**config.mk**
```make
export PLATFORM = ihp-sg13g2
export DESIGN_NAME = alu_arbiter
export DESIGN_NICKNAME = d
export VERILOG_FILES = /design/src/rtl/alu_arbiter.sv
export SDC_FILE = /design/constraint.sdc
export NUM_CORES = 1
export LEC_CHECK = 0
export BUFFER_PORTS_ARGS = -buffer_cell sg13g2_buf_2
export CAP_MARGIN = 20
export CORE_MARGIN = 20
export CORE_UTILIZATION = 40
export CTS_CLUSTER_SIZE = 4
export DETAILED_ROUTE_END_ITERATION = 12
export GPL_ROUTABILITY_DRIVEN = 0
export PLACE_DENSITY = 0.71
export SLEW_MARGIN = 20
export SYNTH_ARGS = -nofsm -noshare
export SYNTH_HDL_FRONTEND = slang
export SYNTH_SLANG_ARGS = --single-unit
```
**constraint.sdc**
```tcl
create_clock -name clk -period 0.9 [get_ports clk]
set_input_delay 0.045 -clock clk [delete_from_list [all_inputs] [get_ports clk]]
set_output_delay 0.045 -clock clk [all_outputs]
set_load 0.03 [all_outputs]
```
**src/rtl/alu_arbiter.sv**
```systemverilog
// Round-robin arbiter/sequencer sharing one registered ALU among NREQ requesters,
// with ONZ clears deferred so they never land on an in-flight operation.
module alu_arbiter #(
   parameter int unsigned N    = 8,
   parameter int unsigned NREQ = 2
) (
   input  logic                clk,
   input  logic                arstn,
   input  logic [NREQ-1:0]     req_valid,
   output logic [NREQ-1:0]     req_ready,
   input  logic [3*NREQ-1:0]   req_op,
   input  logic [N*NREQ-1:0]   req_a,
   input  logic [N*NREQ-1:0]   req_b,
   output logic [NREQ-1:0]     rsp_valid,
   input  logic [NREQ-1:0]     rsp_ready,
   output logic [N-1:0]        rsp_result,
   output logic [2:0]          rsp_onz,
   input  logic                flag_clr,
   output logic [2:0]          alu_op,
   output logic [N-1:0]        alu_a,
   output logic [N-1:0]        alu_b,
   output logic                alu_en,
   output logic                alu_rst,
   input  logic [N-1:0]        alu_result,
   input  logic [2:0]          alu_onz,
   output logic                busy
);

   localparam int unsigned IW = (NREQ > 1) ? $clog2(NREQ) : 1;

   typedef enum logic [1:0] {IDLE, EXEC, RESP} state_t;

   state_t         state;
   logic [IW-1:0]  last;
   logic [IW-1:0]  owner;
   logic           clr_pend;
   logic           grant_vld;
   logic [IW-1:0]  grant_idx;

   // Round-robin search starting just after the last granted requester
   always_comb begin
      int unsigned cand;
      grant_vld = 1'b0;
      grant_idx = '0;
      cand      = 0;
      for (int unsigned k = 1; k <= NREQ; k++) begin
         cand = (32'(last) + k) % NREQ;
         if (!grant_vld && req_valid[cand]) begin
            grant_vld = 1'b1;
            grant_idx = IW'(cand);
         end
      end
   end

   always_comb begin
      req_ready = '0;
      if (state == IDLE && grant_vld) req_ready[grant_idx] = 1'b1;
   end

   // ALU result is already registered; expose it only while a response is offered
   assign rsp_result = (state == RESP) ? alu_result : '0;
   assign rsp_onz    = (state == RESP) ? alu_onz    : 3'b000;
   assign alu_rst    = (state == IDLE) && (flag_clr || clr_pend);

   always_ff @(posedge clk or negedge arstn) begin
      if (!arstn) begin
         state     <= IDLE;
         last      <= IW'(NREQ - 1);
         owner     <= '0;
         clr_pend  <= 1'b0;
         alu_op    <= 3'b000;
         alu_a     <= '0;
         alu_b     <= '0;
         alu_en    <= 1'b0;
         busy      <= 1'b0;
         rsp_valid <= '0;
      end else begin
         case (state)
            IDLE: begin
               clr_pend <= 1'b0;
               if (grant_vld) begin
                  alu_op <= req_op[32'(grant_idx)*3 +: 3];
                  alu_a  <= req_a[32'(grant_idx)*N +: N];
                  alu_b  <= req_b[32'(grant_idx)*N +: N];
                  owner  <= grant_idx;
                  last   <= grant_idx;
                  alu_en <= 1'b1;
                  busy   <= 1'b1;
                  state  <= EXEC;
               end
            end
            EXEC: begin
               if (flag_clr) clr_pend <= 1'b1;
               alu_en    <= 1'b0;
               rsp_valid <= NREQ'(1) << owner;
               state     <= RESP;
            end
            RESP: begin
               if (flag_clr) clr_pend <= 1'b1;
               // Operands stay held so the ALU result is stable while stalled
               if (rsp_ready[owner]) begin
                  rsp_valid <= '0;
                  busy      <= 1'b0;
                  state     <= IDLE;
               end
            end
            default: state <= IDLE;
         endcase
      end
   end

endmodule
```
; ---- Yosys cells after proc, flatten, opt, wreduce, memory -nomap -nowiden
; Index checks and enable logic that the tools add are counted.
[word_totals]
output_inout_bits = 37
inputBits = 56
reg_bits = 28
wordCells = 70
[op_classes]
add_sub_neg = 2
eq_ne = 5
n_mux = 25
n_reduce_logical = 18
n_mul = 1
magnitude_cmp = 5
shifts = 4
[ops]
columns = cell, count
row1 = variable part select 16 x 5 -> 8 bit, 2
row2 = two-way mux 1 bit, 14
row3 = AND reduction 2 bit, 5
row4 = less-than comparator 1 x 2 -> 1 bit (second input constant), 4
row5 = two-way mux 8 bit, 1
row6 = nonzero test 2 bit, 4
row7 = two-way mux 2 bit, 3
row8 = case mux 1 bit (2 select lines), 3
row9 = case mux 2 bit (3 select lines), 1
row10 = variable part select 6 x 4 -> 3 bit, 1
row11 = logical AND 1 bit, 4
row12 = inequality test 2 x 1 -> 1 bit (second input constant), 2
row13 = case mux 2 bit (2 select lines), 1
row14 = multiplier 1 x 2 -> 3 bit (second input constant), 1
row15 = two-way mux 3 bit, 1
row16 = AND reduction 3 bit, 1
row17 = adder 1 bit (second input constant), 2
row18 = equality test 2 x 1 -> 1 bit (second input constant), 1
row19 = equality test 2 bit (second input constant), 1
row20 = zero test 2 bit, 1
row21 = inequality test 2 bit (second input constant), 1
row22 = OR reduction 2 bit, 1
row23 = left shift 1 x 1 -> 2 bit (first input constant), 1
row24 = demux 1 bit (select 1 bit), 1
row25 = 3 further kinds, 3

; ---- Longest topological paths before layout
; Gate-level depths: netlist of the first run.
[logic_depth]
word_depth = 12
mapped_depth = 6

; ---- Worst setup path after synthesis of the first run
; Ideal clock, no wire load.
[synth_timing]
path_type = reg-to-reg
startpoint = register state[0]
endpoint = register owner
path_slack_ns = -0.021
path_stages_with_launch = 5
setup_time_ns = 0.117
synth_period_minus_slack_ns = 0.921
t_arrival_ns = 0.803
path_cell_list = dfrbpq_1 -> buf_16 -> nor2_2 -> and3_1 -> a21o_1
[synth_via]
elab_chain_cells = 2
[synth_lines]
columns = element, line
row1 = from (decl), 33  ; state_t state;
row2 = from (signal assigned), 67  ; state <= IDLE;
row3 = from (signal assigned), 89  ; state <= EXEC;
row4 = from (signal assigned), 96  ; state <= RESP;
row5 = zero test 2 bit, 78  ; case (state)
row6 = AND reduction 2 bit (no line), n/a
row7 = to (signal assigned), 85  ; owner <= grant_idx;
row8 = to (decl), 35  ; logic [IW-1:0] owner;
; No other way between the ends.
; A chain may end at the register's enable or synchronous reset.

; ---- Final worst setup path of the first run
[layout_timing]
startpoint = register state[0]
endpoint = output port req_ready[1]
[layout_via]
elab_chain_cells = 3
[layout_lines]
columns = element, line
row1 = zero test 2 bit, 57  ; if (state == IDLE && grant_vld) req_ready[grant_idx] = 1'b1;
row2 = logical AND 1 bit, 57
row3 = two-way mux 2 bit, 57
row4 = to (decl), 10  ; output logic [NREQ-1:0] req_ready,
; No other way between the ends.

==> results of run 1 <==
==> through the flow <==
stage	setup slack [ns]	hold slack [ns]	power, mW
6_report	-0.0316	0.0348	6.72
5_1_grt	-0.0862	0.0304	7.09
4_1_cts	-0.0329	0.0270	6.34
3_5_place_dp	0.0132	0.239	5.59
3_3_place_gp	0.0494	0.237	5.55
2_1_floorplan	0.00891	0.142	4.85
==> state kept, by name, indices dropped and copies added, names as in the netlist <==
register / flops
alu_b: 8
last: 1
state: 2
alu_op: 3
rsp_valid: 2
alu_a: 8
busy: 1
clr_pend: 1
owner: 1
alu_en: 1
==> report_power, final <==
group	switching (mW)	internal, mW
Clock	0.245	0.205
Combinational	1.79	1.75
Sequential	0.212	2.52
Total	2.25	4.48
==> worst register-to-register path: stages, from the launching register on <==
cell,delay (ns)
sg13g2_dfrbpq_2,0.20
sg13g2_buf_1,0.10
sg13g2_or2_2,0.18
sg13g2_buf_8,0.10
sg13g2_o21ai_1,0.12
sg13g2_nand3_1,0.10
==> logic make-up (layout without fill, tap and decap cells) <==
kind of cell	Yosys count	count (layout)	synth area share (%)
AOI/OAI and AO/OA	32	32	10.7
buffers and inverters	24	148	13.4
DFF	28	28	46.4
and+or+nand+nor	89	89	29.6
==> final timing paths <==
kind	endpoint	cells past startpoint
worst max-delay path	req_ready[1]	5
worst min-delay path	alu_a[0]$_DFFE_PN0P_	3
worst max register to register	alu_b[7]$_DFFE_PN0P_	5
worst min register to register	clr_pend$_DFFE_PN0P_	2
max in group asynchronous	alu_a[4]$_DFFE_PN0P_	2
min in group asynchronous	alu_b[6]$_DFFE_PN0P_	1
==> final cells by class <==
| cell class | instances | area share, % |
|---|---|---|
| flip-flops and latches | 28 | 32.3 |
| clock buffers | 5 | 1.70 |
| multi-input cells | 121 | 28.0 |
| inverters | 5 | 0.639 |
| repair buffers | 138 | 37.3 |
==> Yosys cell counts <==
library cell	number	share of area, %
sg13g2_nor2b_1	1	0.31
sg13g2_buf_16	2	3.1
sg13g2_buf_8	9	7.2
sg13g2_dfrbpq_1	28	46
sg13g2_a21o_1	4	1.7
sg13g2_and3_1	2	0.86
sg13g2_nand3_1	20	6.1
sg13g2_nand4_1	38	14
sg13g2_inv_1	5	0.92
sg13g2_nor2b_2	1	0.43
sg13g2_a221oi_1	2	0.98
sg13g2_buf_4	1	0.49
sg13g2_nand2b_1	5	1.5
sg13g2_nor2_1	4	0.98
sg13g2_nor2_2	1	0.37
sg13g2_or2_1	1	0.31
sg13g2_nand2_1	4	0.98
sg13g2_and2_1	12	3.7
sg13g2_buf_1	7	1.7
sg13g2_a21oi_1	2	0.61
sg13g2_o21ai_1	24	7.4
==> what timing repair did <==
action | CTS | global route
setup buffers | 10 | 2
setup endpoints to repair | 18 | 33
endpoints found under the hold margin | 0 | 0
gates resized for setup | 15 | 36
pin swaps | 1 | 31
==> per-layer routing <==
| layer | vias up | global-route usage (%) | wire length, um |
|---|---|---|---|
| Metal5 | - | 0 | 0 |
| Metal4 | 0 | 0 | 222 |
| Metal3 | 37 | 10.3 | 3350 |
| Metal2 | 760 | 17.6 | 4560 |
| Metal1 | 916 | - | - |
==> cell usage in the layout, fill, tap and decap left out, types with 2 or more instances in the layout <==
master           netlist  layout
sg13g2_nand2_1         4       4
sg13g2_nand4_1        38      38
sg13g2_buf_8           9      26
sg13g2_nor2_1          4       4
sg13g2_nand2b_1        5       5
sg13g2_inv_1           5       5
sg13g2_dfrbpq_1       28      26
sg13g2_buf_1           7      25
sg13g2_buf_2           0      86
sg13g2_and3_2          0       2
sg13g2_a21o_1          4       4
sg13g2_nand3_1        20      20
sg13g2_buf_4           1       6
sg13g2_a21oi_1         2       2
sg13g2_and2_1         12      11
sg13g2_dfrbpq_2        0       2
sg13g2_o21ai_1        24      24
sg13g2_a221oi_1        2       2
==> flow_summary.yaml, run 1 <==
setup_path:
  reg2reg_setup_slack_ns: -0.02
  worst_ep_required_time_ns: 0.85
  worstPathArrival_ns: 0.89
  cp_max_fo: 4
  cp_top_family: "buffers and inverters"
  setup.worst_path.start: "state[0]$_DFFE_PN0P_"
  cp-start-kind: "flop"
  critical_path.cell_chain: "nor2_2 > buf_8 > buf_8 > and3_2 > buf_8"
  path_common_cell: "sg13g2_buf_8"
  crit_path_max_incr_delay_ns: 0.20
  path_buf_inv: 3
  criticalPathCategory: "flop to output port"
  r2r_start: "state[1]$_DFFE_PN0P_"
  crit_slowest_cell: "sg13g2_dfrbpq_2"
  worst_setup_path_end_kind: "output port"
placed_design:
  buffer_ports.inserted: 92
  dp_hpwl_mm: 6.44
  placement.cell_area_mm2: 0.00376
  number_of_cells_in_the_design_after_placement: 281
sta:
  timing.setup.tns_ns: -0.290
  report.final.setup_viol: 22
  period_share_pct: 104
  report.final.slew_viol_count: 0
  timing.slew.headroom_pct: 90.8
  rsz_0062_raised_after_global_routing: "true"
  final.min_clock_period_ns: 0.932
  fmax_mhz: 1070
  finClkSkew_ns: 0.00246
  postLayoutSetupSlackWorst_ns: -0.0316
  finalHoldViolCount: 0
  worst-slew-pin-transition_ns: 0.231
  fanout_violations: 0
synth:
  synth_seq_cells: 28
  yosysWarnings: 1
  syn_inst: 173
  synth.yosys.seq_area_share_pct: 46.4
  syn-num-nets: 229
  synth.distinct_cells: 21
  synth.avg_cell_area_um2: 17.1
  synth.cell_area_mm2: 0.00296
die:
  core.rowCount: 22
  core_mm2: 0.00711
  design.die.area_mm2: 0.0159
  taps: 0
  num_io_pins: 93
  start_util_pct: 41.6
  die_w_um: 126
  die-height_um: 126
global_routing:
  first_global_vias: 1774
  globalRoute.totalOverflow: 0
  grt_first_pass_wirelength_mm: 11.8
  all_layer_gr_usage_pct: 6.74
  grt_start_max_net_pins: 9
  initial_antenna_violation_count: 0
drt:
  via_per_inst: 5.77
  remaining_drc_errors: 0
  drtAntennaViolNets: 0
  drtPass1Iterations: 4
  routed_wire_length_per_instance_um: 27.4
  drt_first_iter_violations: 102
  vias: 1713
  wl_mm: 8.13
clock_tree:
  tritoncts: "built"
  clock_latency_ns: 0.20
  ctsLongestPathBuffers: 2
  cts_buf_count: 5
  clock-sinks: 28
  cts-htree-levels: 2
  ctsHoldBuffers: 0
  clk_transition_reported_paths_ns: 0.05
  cell_at_the_root_of_the_clock_tree: "sg13g2_buf_4"
final_layout:
  number_of_nets_in_the_final_layout: 355
  multi_input_comb_area_mm2: 0.00119
  final_core_utilization_pct: 59.9
  drive_gt1_share_pct: 42.4
  stdcell_count: 297
  register_area_mm2: 0.00138
  insertedDiodeCount: 0
  area_growth_syn_to_layout_pct: 44.0
  fill_cells: 389
  stdcell_area_mm2: 0.00426
flow_run:
  cap_violations: 0
run_status:
  outcome: "complete, but fails checks"
  failed_checks: "negative setup slack"
power_and_ir_drop:
  worst_supply_voltage_drop_on_vdd_mv: 10.3
  power.leakage_nw: 216
  power_density_mw_per_mm2: 1580
worst_hold_path:
  hold_path_class: "primary input to flop"
  min_from: "req_a[8]"
Power figures use the tool's default switching activity.
==> run 2: changes to the inputs <==
CORE_MARGIN = default   (was 20)
==> flow_summary.yaml, run 2 (same netlist as run 1, synthesis figures left out) <==
run_status:
  outcome: "complete, but fails checks"
  failed_checks: "negative setup slack"
sta:
  fmax_mhz: 1070
  postLayoutSetupSlackWorst_ns: -0.0331
  timing.slew.headroom_pct: 91.4
  worst-slew-pin-transition_ns: 0.215
  fanout_violations: 0
  rsz_0062_raised_after_global_routing: "true"
  finClkSkew_ns: 0.00788
  finalHoldWorstSlack_ns: 0.0293
  report.final.setup_viol: 14
  period_share_pct: 104
  report.final.slew_viol_count: 0
  finalHoldViolCount: 0
  timing.setup.tns_ns: -0.265
  final.min_clock_period_ns: 0.933
setup_path:
  path_buf_inv: 2
  cp-start-kind: "flop"
  critical_path.cell_chain: "nor2b_2 > buf_8 > and2_2 > buf_8"
  crit_path_max_incr_delay_ns: 0.21
  cp_max_fo: 8
  worst_setup_path_end_kind: "output port"
  worst_ep_required_time_ns: 0.85
  crit_slowest_cell: "sg13g2_dfrbpq_2"
  reg2reg_setup_slack_ns: -0.02
  cp_top_family: "simple AND/OR/NAND/NOR gates"
  worstPathArrival_ns: 0.89
  criticalPathCategory: "flop to output port"
  path_common_cell: "sg13g2_buf_8"
final_layout:
  drive_gt1_share_pct: 42.8
  area_growth_syn_to_layout_pct: 39.9
  stdcell_area_mm2: 0.00414
  most_common_cell_after_layout_fill_and_taps_aside: "sg13g2_buf_2"
  register_area_mm2: 0.00138
  stdcell_count: 292
  final_core_utilization_pct: 58.2
  insertedDiodeCount: 0
  biggestRegsByFlops: "alu_a x8, alu_b x8, alu_op x3"
  final_cell_mix: "87 x sg13g2_buf_2, 38 x sg13g2_nand4_1, 25 x sg13g2_dfrbpq_1"
  fill_cells: 397
  multi_input_comb_area_mm2: 0.00120
  number_of_nets_in_the_final_layout: 350
clock_tree:
  cts_buf_count: 5
  clock-sinks: 28
  ctsLongestPathBuffers: 2
  clock_latency_ns: 0.20
  ctsHoldBuffers: 0
  cell_at_the_root_of_the_clock_tree: "sg13g2_buf_4"
  cts-htree-levels: 2
  tritoncts: "built"
  clk_transition_reported_paths_ns: 0.05
global_routing:
  grt_first_pass_wirelength_mm: 11.7
  globalRoute.totalOverflow: 0
  grt_start_max_net_pins: 9
  initial_antenna_violation_count: 0
  first_global_vias: 1764
  all_layer_gr_usage_pct: 7.26
drt:
  vias: 1699
  drtPass1Iterations: 5
  drtAntennaViolNets: 0
  remaining_drc_errors: 0
  wl_mm: 7.81
  drt_first_iter_violations: 79
  via_per_inst: 5.82
  routed_wire_length_per_instance_um: 26.8
die:
  die_w_um: 121
  core.rowCount: 22
  core_mm2: 0.00711
  start_util_pct: 41.6
  die-height_um: 121
  taps: 0
  num_io_pins: 93
  design.die.area_mm2: 0.0146
placed_design:
  placement.cell_area_mm2: 0.00372
  dp_hpwl_mm: 6.28
  buffer_ports.inserted: 92
  number_of_cells_in_the_design_after_placement: 282
  pre_cts_slack_ns: -0.00773
worst_hold_path:
  hold_path_class: "primary input to flop"
power_and_ir_drop:
  worst_supply_voltage_drop_on_vdd_mv: 24.1
  power.leakage_nw: 217
  power_density_mw_per_mm2: 1540
  p_total_mw: 6.38
flow_run:
  cap_violations: 0
[run 2: cell types whose count changed in the layout (fill, tap and decap cells not counted)]
cell | before | now
sg13g2_buf_8 | 26 | 19
sg13g2_or2_1 | 0 | 1
sg13g2_buf_4 | 6 | 9
sg13g2_and2_2 | 1 | 2
sg13g2_buf_1 | 25 | 23
sg13g2_dfrbpq_2 | 2 | 3
sg13g2_buf_2 | 86 | 87
sg13g2_or2_2 | 1 | 0
sg13g2_nand2_1 | 4 | 3
sg13g2_nand2_2 | 0 | 1
sg13g2_dfrbpq_1 | 26 | 25
sg13g2_and2_1 | 11 | 10
[run 2: layout make-up]
class / count / area share, %
Clock buffer: 5 / 1.75
Timing Repair Buffer: 133 / 35.4
Multi-Input combinational cell: 121 / 28.9
Sequential cell: 28 / 33.3
Inverter: 5 / 0.658
[run 2: repair_timing]
item	in CTS	in global routing
setup buffers	5	3
resized for setup	37	13
pin swaps	10	10
endpoints found under the setup margin	15	32
[run 2: metal layers]
metal	routed length, um	global-route usage, %
Metal2	4310	18.8
Metal3	3400	11.1
Metal4	105	0
Metal5	2	0
[run 2: final timing paths]
check,depth (start not counted),startpoint,endpoint
max in group asynchronous,2,arstn,alu_a[5]$_DFFE_PN0P_
hold / removal,3,req_b[15],alu_b[7]$_DFFE_PN0P_
hold reg to reg,2,clr_pend$_DFFE_PN0P_,clr_pend$_DFFE_PN0P_
setup reg to reg,6,state[1]$_DFFE_PN0P_,rsp_valid[1]$_DFFE_PN0P_
setup / recovery,4,state[1]$_DFFE_PN0P_,rsp_onz[1]
min in group asynchronous,1,arstn,alu_b[7]$_DFFE_PN0P_
[run 2: power by group]
group          switching [mW]  internal (mW)
Sequential              0.230           2.52
Combinational            1.71           1.46
Clock                   0.249          0.206
Total                    2.19           4.19
[run 2: worst register-to-register path, stage delays in order, from the launching register on]
cell	delay [ns]
sg13g2_dfrbpq_2	0.20
sg13g2_nor2b_2	0.12
sg13g2_buf_8	0.09
sg13g2_buf_8	0.07
sg13g2_buf_8	0.07
sg13g2_a21o_1	0.11
sg13g2_a221oi_1	0.13
==> run 3: changes to the inputs <==
CORE_MARGIN = 20   (was default)
CORE_UTILIZATION = 43   (was 40)
PLACE_DENSITY = 0.76   (was 0.71)
SETUP_SLACK_MARGIN = 0.3   (was default)
==> flow_summary.yaml, run 3 (same netlist as run 1, synthesis figures left out) <==
power_and_ir_drop:
  power.leakage_nw: 172
  power_density_mw_per_mm2: 1600
  worst_supply_voltage_drop_on_vdd_mv: 11.3
  p_total_mw: 7.13
setup_path:
  critical_path.cell_chain: "nor2_2 > buf_8 > and3_2 > buf_8"
  timing.reg2reg.worst_path_depth: 5
  crit_slowest_cell: "sg13g2_dfrbpq_2"
  reg2reg_setup_slack_ns: 0.0001
  cp_max_fo: 6
  criticalPathCategory: "flop to output port"
  path_common_cell: "sg13g2_buf_8"
  worstPathArrival_ns: 0.85
  crit_path_max_incr_delay_ns: 0.21
  r2r_start: "state[1]$_DFFE_PN0P_"
  worst_ep_required_time_ns: 0.85
  timing.rr.end: "rsp_valid[1]$_DFFE_PN0P_"
  worst_setup_path_end_kind: "output port"
  cp_top_family: "simple AND/OR/NAND/NOR gates"
  cp-start-kind: "flop"
  path_buf_inv: 2
worst_hold_path:
  worstHoldEndpoint: "alu_a[2]$_DFFE_PN0P_"
  hold_path_class: "primary input to flop"
  worst_hold_path.num_cells: 3
  min_from: "req_a[10]"
global_routing:
  grt_first_pass_wirelength_mm: 12.7
  first_global_vias: 1833
  grt_start_max_net_pins: 9
  globalRoute.totalOverflow: 0
  all_layer_gr_usage_pct: 7.48
  initial_antenna_violation_count: 0
die:
  design.die.area_mm2: 0.0151
  die-height_um: 123
  start_util_pct: 45.1
  num_io_pins: 93
  die_w_um: 123
  core.rowCount: 21
  core_mm2: 0.00655
  taps: 0
drt:
  drtAntennaViolNets: 0
  drt_first_iter_violations: 92
  wl_mm: 8.42
  routed_wire_length_per_instance_um: 27.5
  remaining_drc_errors: 0
  drtPass1Iterations: 4
  vias: 1779
  via_per_inst: 5.81
placed_design:
  dp_hpwl_mm: 6.45
  buffer_ports.inserted: 92
clock_tree:
  cell_at_the_root_of_the_clock_tree: "sg13g2_buf_4"
  ctsLongestPathBuffers: 2
  clock-sinks: 28
  tritoncts: "built"
  cts_buf_count: 5
  cts-htree-levels: 2
  clock_latency_ns: 0.20
  clk_transition_reported_paths_ns: 0.05
sta:
  finClkSkew_ns: 0.00657
  finalHoldViolCount: 0
  report.final.slew_viol_count: 0
  final.min_clock_period_ns: 0.900
  fanout_violations: 0
  fmax_mhz: 1110
  timing.slew.headroom_pct: 91.5
  report.final.setup_viol: 0
  worst-slew-pin-transition_ns: 0.212
  rsz_0062_raised_after_global_routing: "true"
  period_share_pct: 100
  finalHoldWorstSlack_ns: 0.0390
final_layout:
  number_of_nets_in_the_final_layout: 361
  insertedDiodeCount: 0
  final_core_utilization_pct: 68.0
  final_cell_mix: "82 x sg13g2_buf_2, 38 x sg13g2_nand4_1, 30 x sg13g2_buf_1"
  most_common_cell_after_layout_fill_and_taps_aside: "sg13g2_buf_2"
  drive_gt1_share_pct: 47.7
  biggestRegsByFlops: "alu_a x8, alu_b x8, alu_op x3"
  area_growth_syn_to_layout_pct: 50.7
flow_run:
  cap_violations: 0
run_status:
  outcome: "completed"
-- run 3: worst min-delay path, cell delays in order --
cell	delay, ns
sg13g2_buf_2	0.06
sg13g2_nand4_1	0.05
sg13g2_nand3_1	0.06
-- run 3: power breakdown --
group          internal [mW]  total [mW]  switching, mW
combinational           2.01        3.85           1.85
sequential              2.53        2.79          0.255
clock                  0.243       0.490          0.247
total                   4.78        7.13           2.35
-- run 3: layout make-up --
type	count	area, um2
fillers	329	2100
clock buffers	8	94.3
repair buffers	144	1740
flip-flops and latches	28	1380
multi-input cells	121	1220
inverters	5	29.0
-- run 3: repair_timing --
action | in CTS | in global routing
hold buffers | 0 | 0
resized for setup | 49 | 20
pin swaps | 24 | 26
setup buffers | 18 | 2
endpoints found under the setup margin | 41 | 47
-- run 3: worst max path at each step --
stage | start | to | slack, ns | cells past startpoint
after floorplan | state[0]$_DFFE_PN0P_ | owner$_DFFE_PN0P_ | 0.03 | 4
after global placement | state[0]$_DFFE_PN0P_ | alu_op[2]$_DFFE_PN0P_ | 0.08 | 5
final | state[0]$_DFFE_PN0P_ | req_ready[1] | 0.0001 | 4
after CTS | state[0]$_DFFE_PN0P_ | req_ready[1] | 0.004 | 4
after global routing | state[1]$_DFFE_PN0P_ | rsp_valid[1]$_DFFE_PN0P_ | -0.05 | 5
after detailed placement | state[0]$_DFFE_PN0P_ | alu_a[3]$_DFFE_PN0P_ | 0.03 | 4
-- run 3: per-stage QoR --
stage	instances	area, um2	worst slack (ns)	setup TNS [ns]
global placement	278	3740	0.0801	0
floorplan	173	3000	0.0259	0
global route	306	4460	-0.0473	-0.394
finish	306	4460	0.000111	0
detailed placement	278	3740	0.0273	0
CTS	304	4330	0.00367	0
-- run 3: per-layer routing --
layer   routed length, um  GRT usage [%]  vias up
Metal5                  6              0        -
Metal4                177              0        2
Metal3               3710           11.9       48
Metal2               4520           19.0      800
Metal1                  -              -      929
